<file path="config.mk">
export PLATFORM = asap7
export DESIGN_NAME = dmem_mmio_responder
export DESIGN_NICKNAME = d
export VERILOG_FILES = /design/src/rtl/dmem_mmio_responder.sv
export SDC_FILE = /design/constraint.sdc
export NUM_CORES = 2
export LEC_CHECK = 0
export ABC_AREA = 1
export BUFFER_PORTS_ARGS = -buffer_cell BUFx4_ASAP7_75t_R
export CAP_MARGIN = 20
export CORE_ASPECT_RATIO = 1.1
export CORE_MARGIN = 1.5
export CORE_UTILIZATION = 56
export CORNER = TC
export DETAILED_ROUTE_END_ITERATION = 10
export PLACE_DENSITY = 0.77
export SYNTH_ARGS = -nofsm -noshare
export SYNTH_HDL_FRONTEND = slang
export SYNTH_SLANG_ARGS = --single-unit
</file>
<file path="constraint.sdc">
# times in ps, capacitances in fF
create_clock -name clk -period 448 [get_ports clk]
set_input_delay 89.6 -clock clk [delete_from_list [all_inputs] [get_ports clk]]
set_output_delay 89.6 -clock clk [all_outputs]
set_load 1 [all_outputs]
</file>
<file path="src/rtl/dmem_mmio_responder.sv">
// Data-memory responder for the single-cycle core: word RAM plus LED / CYCLE / TX-FIFO MMIO window.
// Latency: loads are combinational from dmem_addr; stores and FIFO pushes take effect at the next clk edge.
// Backpressure: tx_valid/tx_ready on the TX byte stream; a push into a full FIFO with no pop is dropped and sets sticky ovf.
module dmem_mmio_responder #(
   parameter int          MEM_WORDS  = 64,
   parameter int          FIFO_DEPTH = 4,
   parameter logic [31:0] MMIO_BASE  = 32'h0000_FF00
) (
   input  logic        clk,
   input  logic        reset,
   input  logic [31:0] dmem_addr,
   input  logic        dmem_write,
   input  logic [31:0] dmem_write_data,
   output logic [31:0] dmem_read_data,
   output logic [7:0]  leds,
   output logic [7:0]  tx_data,
   output logic        tx_valid,
   input  logic        tx_ready
);

   localparam int         AW     = $clog2(MEM_WORDS);
   localparam int         PW     = $clog2(FIFO_DEPTH);
   // count runs 0..FIFO_DEPTH, so five bits covers the largest legal depth of 16
   localparam logic [4:0] DEPTH5 = 5'(FIFO_DEPTH);

   // MMIO register offsets (word index inside the 16-byte window)
   localparam logic [1:0] OFF_LED    = 2'd0;
   localparam logic [1:0] OFF_CYCLE  = 2'd1;
   localparam logic [1:0] OFF_TXDATA = 2'd2;
   localparam logic [1:0] OFF_STATUS = 2'd3;

   // storage and architectural state
   logic [31:0]   r_mem  [MEM_WORDS];
   logic [7:0]    r_fifo [FIFO_DEPTH];
   logic [7:0]    r_leds;
   logic [31:0]   r_cycle;
   logic [PW-1:0] r_rptr;
   logic [PW-1:0] r_wptr;
   logic [4:0]    r_count;
   logic          r_ovf;

   // decode and handshake terms
   logic          w_is_mmio;
   logic [1:0]    w_off;
   logic [AW-1:0] w_ram_idx;
   logic          w_ram_we;
   logic          w_led_we;
   logic          w_cyc_we;
   logic          w_tx_we;
   logic          w_stat_we;
   logic          w_full;
   logic          w_empty;
   logic          w_pop;
   logic          w_push;
   logic          w_ovf_set;
   logic          w_ovf_clr;
   logic [31:0]   w_status;
   logic          w_addr_lsb_unused;

   // byte lanes are not supported, so the two low address bits never matter
   assign w_addr_lsb_unused = ^dmem_addr[1:0];

   // everything whose upper 28 bits match the window base is MMIO; all other addresses alias into RAM
   assign w_is_mmio = (dmem_addr[31:4] == MMIO_BASE[31:4]);
   assign w_off     = dmem_addr[3:2];
   assign w_ram_idx = dmem_addr[AW+1:2];

   // per-target write strobes; RAM and MMIO are mutually exclusive by the decode above
   assign w_ram_we  = dmem_write && !w_is_mmio;
   assign w_led_we  = dmem_write &&  w_is_mmio && (w_off == OFF_LED);
   assign w_cyc_we  = dmem_write &&  w_is_mmio && (w_off == OFF_CYCLE);
   assign w_tx_we   = dmem_write &&  w_is_mmio && (w_off == OFF_TXDATA);
   assign w_stat_we = dmem_write &&  w_is_mmio && (w_off == OFF_STATUS);

   // FIFO occupancy flags and the consumer handshake
   assign w_full  = (r_count == DEPTH5);
   assign w_empty = (r_count == 5'd0);
   assign w_pop   = !w_empty && tx_ready;

   // a pop in the same cycle frees the slot, so a push into a full FIFO is still accepted then
   assign w_push    = w_tx_we && (!w_full || w_pop);
   assign w_ovf_set = w_tx_we && w_full && !w_pop;
   assign w_ovf_clr = w_stat_we && dmem_write_data[8];

   assign w_status = {23'b0, r_ovf, r_count[3:0], 2'b00, w_empty, w_full};

   // outputs straight from registers; tx_data holds while stalled because rptr only moves on a pop
   assign leds     = r_leds;
   assign tx_valid = !w_empty;
   assign tx_data  = r_fifo[r_rptr];

   // combinational load path: the core expects data in the same cycle it presents the address
   always_comb begin
      dmem_read_data = r_mem[w_ram_idx];
      if (w_is_mmio) begin
         case (w_off)
            OFF_LED:    dmem_read_data = {24'b0, r_leds};
            OFF_CYCLE:  dmem_read_data = r_cycle;
            OFF_TXDATA: dmem_read_data = 32'b0;
            default:    dmem_read_data = w_status;
         endcase
      end
   end

   // word RAM: synchronous write, contents deliberately left unreset
   always_ff @(posedge clk) begin
      if (w_ram_we) begin
         r_mem[w_ram_idx] <= dmem_write_data;
      end
   end

   // FIFO byte storage: written only on an accepted push, no reset needed since tx_valid masks it
   always_ff @(posedge clk) begin
      if (w_push) begin
         r_fifo[r_wptr] <= dmem_write_data[7:0];
      end
   end

   // LED register
   always_ff @(posedge clk or negedge reset) begin
      if (!reset) begin
         r_leds <= 8'h00;
      end else if (w_led_we) begin
         r_leds <= dmem_write_data[7:0];
      end
   end

   // free-running cycle counter; a store loads it instead of incrementing on that edge
   always_ff @(posedge clk or negedge reset) begin
      if (!reset) begin
         r_cycle <= 32'h0;
      end else if (w_cyc_we) begin
         r_cycle <= dmem_write_data;
      end else begin
         r_cycle <= r_cycle + 32'd1;
      end
   end

   // FIFO pointers and occupancy; pointers wrap for free because the depth is a power of two
   always_ff @(posedge clk or negedge reset) begin
      if (!reset) begin
         r_rptr  <= '0;
         r_wptr  <= '0;
         r_count <= 5'd0;
      end else begin
         if (w_push) begin
            r_wptr <= r_wptr + PW'(1);
         end
         if (w_pop) begin
            r_rptr <= r_rptr + PW'(1);
         end
         case ({w_push, w_pop})
            2'b10:   r_count <= r_count + 5'd1;
            2'b01:   r_count <= r_count - 5'd1;
            default: r_count <= r_count;
         endcase
      end
   end

   // sticky overflow flag; a dropped byte on the same edge as a clear keeps the flag set
   always_ff @(posedge clk or negedge reset) begin
      if (!reset) begin
         r_ovf <= 1'b0;
      end else if (w_ovf_set) begin
         r_ovf <= 1'b1;
      end else if (w_ovf_clr) begin
         r_ovf <= 1'b0;
      end
   end

endmodule

</file>
==> impl_results.md <==
* Status: finished with violations
* Violations in the final reports: setup timing
* Pwr Density at 9310 mW/mm2
* Via total after detailed routing at 113000
* Max Cap Viol at 0
* Launch point of the worst path: dmem_addr[2]
* Floorplan row count at 208
* Cell types with the largest area share after synthesis: DFFHQNx1_ASAP7_75t_R (37%), NAND3x1_ASAP7_75t_R (16%), OAI21x1_ASAP7_75t_R (15%)
* M3 WL at 22900 um
* Synth unique cells at 40
* Global-route M3 utilization at 0.345
* Placer Congestion at 0.619
* Cell count along the critical path at 14
* Final period utilization at 1.17
* Per-cell via count in the routed design at 9.61
* Avg Cell Area, Syn at roughly 0.15 um2
* Root buffer cell: BUFx16f_ASAP7_75t_R
* Critical path endpoint category: primary output
* Storage element area at 625 um2
* Crit Path Category: in -> out
* Max Fclk at ~1.9 GHz
* Critical path's top delay family: buffers and inverters
* Static leakage at 1580 nW
* Ratio of cells with drive above 1 in the final layout at 0.190
* Global route hottest layer: M2
* Overflow after GRT at 0
* FILL cells at 12900
* Fin crit period at roughly 520 ps
* Number of nets in the layout at roughly 11000
* Worst-case clock skew at 10.8 ps
* Detailed-route DRC error count at 0
* M4 global-route usage at 0.0508
* Number of global-route vias before repair at 99500
* H-tree Lvls at 3
* Netlist Area Pre-Place at 0.00163 mm2
* Global Route M2 Usage at 0.360
* TritonCTS buffer count at about 110
* Global routing usage summed across all routing layers at 0.162
* Count of pins over their slew limit at 0
* Largest net degree at the start of global routing at 81
* Data required time of the critical path at ~360 ps
* Clk slew on worst S/H paths at between 15 and 20 ps
* Clk Latency, worst-skew pair at 120 ps
* Width of the die at 54.4 um
* Post-route M2 wirelength at 14300 um
* Worst Hold Slack at 21.2 ps
* Remaining antenna violation count at 0
* WL/cell at 3.86 um
* Launching point of the worst reg2reg path: r_cycle[1]$_DFF_PN0_
* WP data arrival at 434 ps
* Final HPWL from detailed placement at 32500 um
* Standard cell core area at 0.00288 mm2
* Final count of hold timing violations at 0
* I/O pin cnt at 117
* Cell count of the worst reg-to-reg path at 9
* Initial Utilization at 0.564
* Port buffer count at 114
* Crit start category: primary input
* Wire length of the first global-routing pass at 64700 um
* Setup violation total in the final timing report at 32
* Largest driver fanout on the critical path at 9
* Post-synthesis instance total at 10800
* Multi-input gate area at 876 um2
* Worst voltage drop across the vdd grid at 7.16 mV
* Area share of the leading cell type in the synthesized netlist at 0.373
* Unrepaired setup endpoints after global routing: yes
* Detailed Route Iter0 Violations at 2220
* Series of cell instances along the critical path: BUFx12f, INVx3, NAND2x2, BUFx6f, BUFx6f, BUFx8, OA22x2, AO21x1, NAND2x1, OAI21x1, NAND2x1, NOR2x2, OAI21x1, BUFx4
* Drt total wl at 45300 um
* Die Y-Extent at 59.5 um
* Total power after layout at ~17 mW
* Max stage delay on crit path at 32 ps
* Buf/Inv on CP at 6
* Flop and latch count out of synthesis at between 2000 and 2500
* Layout-stage area growth over the synthesis result at 9.01%
* Largest area contributor in the netlist: DFFHQNx1_ASAP7_75t_R
* Share of synthesized area occupied by flip-flops and latches at 0.384
* CTS tree: built
* CP max-delay cell: BUFx8_ASAP7_75t_R
* N_diodes at 0
* Worst Slack Setup Final at -75.7 ps
* M4 layer wire length in the routed design at 6790 um
* Maximum buffer depth of the clock tree at 3
* Hold/Removal Path Class: in -> async
* Worst Tran Pin Value at 260 ps
* Max_slew headroom at 0.189
* Number of clock sinks at 2130
* Synth Warn # at 1
* Area of the die at 0.00324 mm2
* Length of the first detailed-routing pass in iterations at 6
==> flip-flops by register name, indices dropped and copies added, names as in the netlist <==
signal	flops
r_mem	2048
r_ovf	1
r_cycle	32
r_count	5
r_rptr	2
r_wptr	2
r_fifo	32
leds	8
==> cell usage in the layout, fill, tap and decap left out, types with 207 or more instances in the layout <==
master,n
AO21x1_ASAP7_75t_R,666
BUFx3_ASAP7_75t_R,571
BUFx6f_ASAP7_75t_R,550
AOI21x1_ASAP7_75t_R,207
OA22x2_ASAP7_75t_R,370
OAI21x1_ASAP7_75t_R,2113
NAND2x1_ASAP7_75t_R,783
OAI22x1_ASAP7_75t_R,557
DFFHQNx1_ASAP7_75t_R,2080
NAND3x1_ASAP7_75t_R,1646
OR4x1_ASAP7_75t_R,263
INVx1_ASAP7_75t_R,275
==> path summary, 6_finish.rpt <==
path	endpoint	slack, ps
hold reg to reg	r_mem[50][28]$_DFFE_PP_	51
min in group clk	r_ovf$_DFFE_PN0P_	29
max in group asynchronous	r_count[4]$_DFFE_PN0P_	347
setup reg to reg	r_cycle[25]$_DFF_PN0_	52
setup / recovery	dmem_read_data[14]	-76
hold / removal	r_ovf$_DFFE_PN0P_	21
==> report_power, final <==
group	leakage, nW	internal (mW)	switching (mW)
clock	102	3.05	2.10
sequential	478	7.40	0.961
combinational	1000	1.38	1.63
==> timing repair <==
item	4_1_cts	5_1_grt
endpoints found under the setup margin	40	32
resized for setup	181	45
pin swaps	161	103
hold endpoints to repair	50	0
hold buffers	3	0
setup buffers	39	18
cloned	19	1
==> routing by layer <==
layer	up-vias	part of all wire
M3	9193	0.51
M4	752	0.15
M2	64100	0.31
M6	8	0.00088
M7	-	0.0016
M1	38600	-
M5	25	0.027
==> cell usage after synthesis (all sizes together) <==
master and instances:
AND2 77, AND3 21, AND4 2, AND5 6, AO21 669, AO22 7
AOI21 207, AOI22 89, BUF 1286, DFFASRHQN 50, DFFHQN 2080, FA 2
INV 288, NAND2 789, NAND3 1646, NOR2 121, NOR3 13, OA21 36
OA211 1, OA22 370, OAI21 2113, OAI22 557, OR2 5, OR3 55
OR4 263, TIEHI 1, XNOR2 1, XOR2 13
==> through the flow <==
| stage | util | instance area, um2 | setup TNS (ps) | worst slack [ps] | instances |
|---|---|---|---|---|---|
| after CTS | 0.614 | 1770 | -1537 | -59.8 | 11700 |
| after global placement | 0.586 | 1690 | -32601 | -106 | 11400 |
| after detailed placement | 0.586 | 1690 | -33486 | -104 | 11400 |
| after floorplan | - | 1630 | -88.6 | -4.63 | 10800 |
| final | 0.615 | 1770 | -1890 | -75.7 | 11700 |
| after global routing | 0.615 | 1770 | -2046 | -76.8 | 11700 |
==> tightest hold or removal path, stage by stage <==
cell               delay [ps]
BUFx2_ASAP7_75t_R          13
BUFx2_ASAP7_75t_R          16
BUFx4_ASAP7_75t_R          38
==> final cells by class <==
| cell class | count | area share |
|---|---|---|
| tie | 50 | 0.00123 |
| multi-input combinational | 7063 | 0.494 |
| inverter | 288 | 0.00736 |
| tap | 626 | 0.0103 |
| timing repair buffer | 1365 | 0.0983 |
| sequential | 2130 | 0.353 |
| clock buffer | 165 | 0.0339 |
| clock inverter | 37 | 0.00233 |
==> kinds of logic after synthesis <==
logic type / synth area share
adder cells (fa/ha/maj): 0.000251
buffers and inverters: 0.0776
flip-flops: 0.384
AND/OR/NAND/NOR: 0.240
XOR/XNOR: 0.00138
other: 0.0000269
AO/OA/AOI/OAI: 0.296
Note: power is estimated with default switching activity, not from simulation.
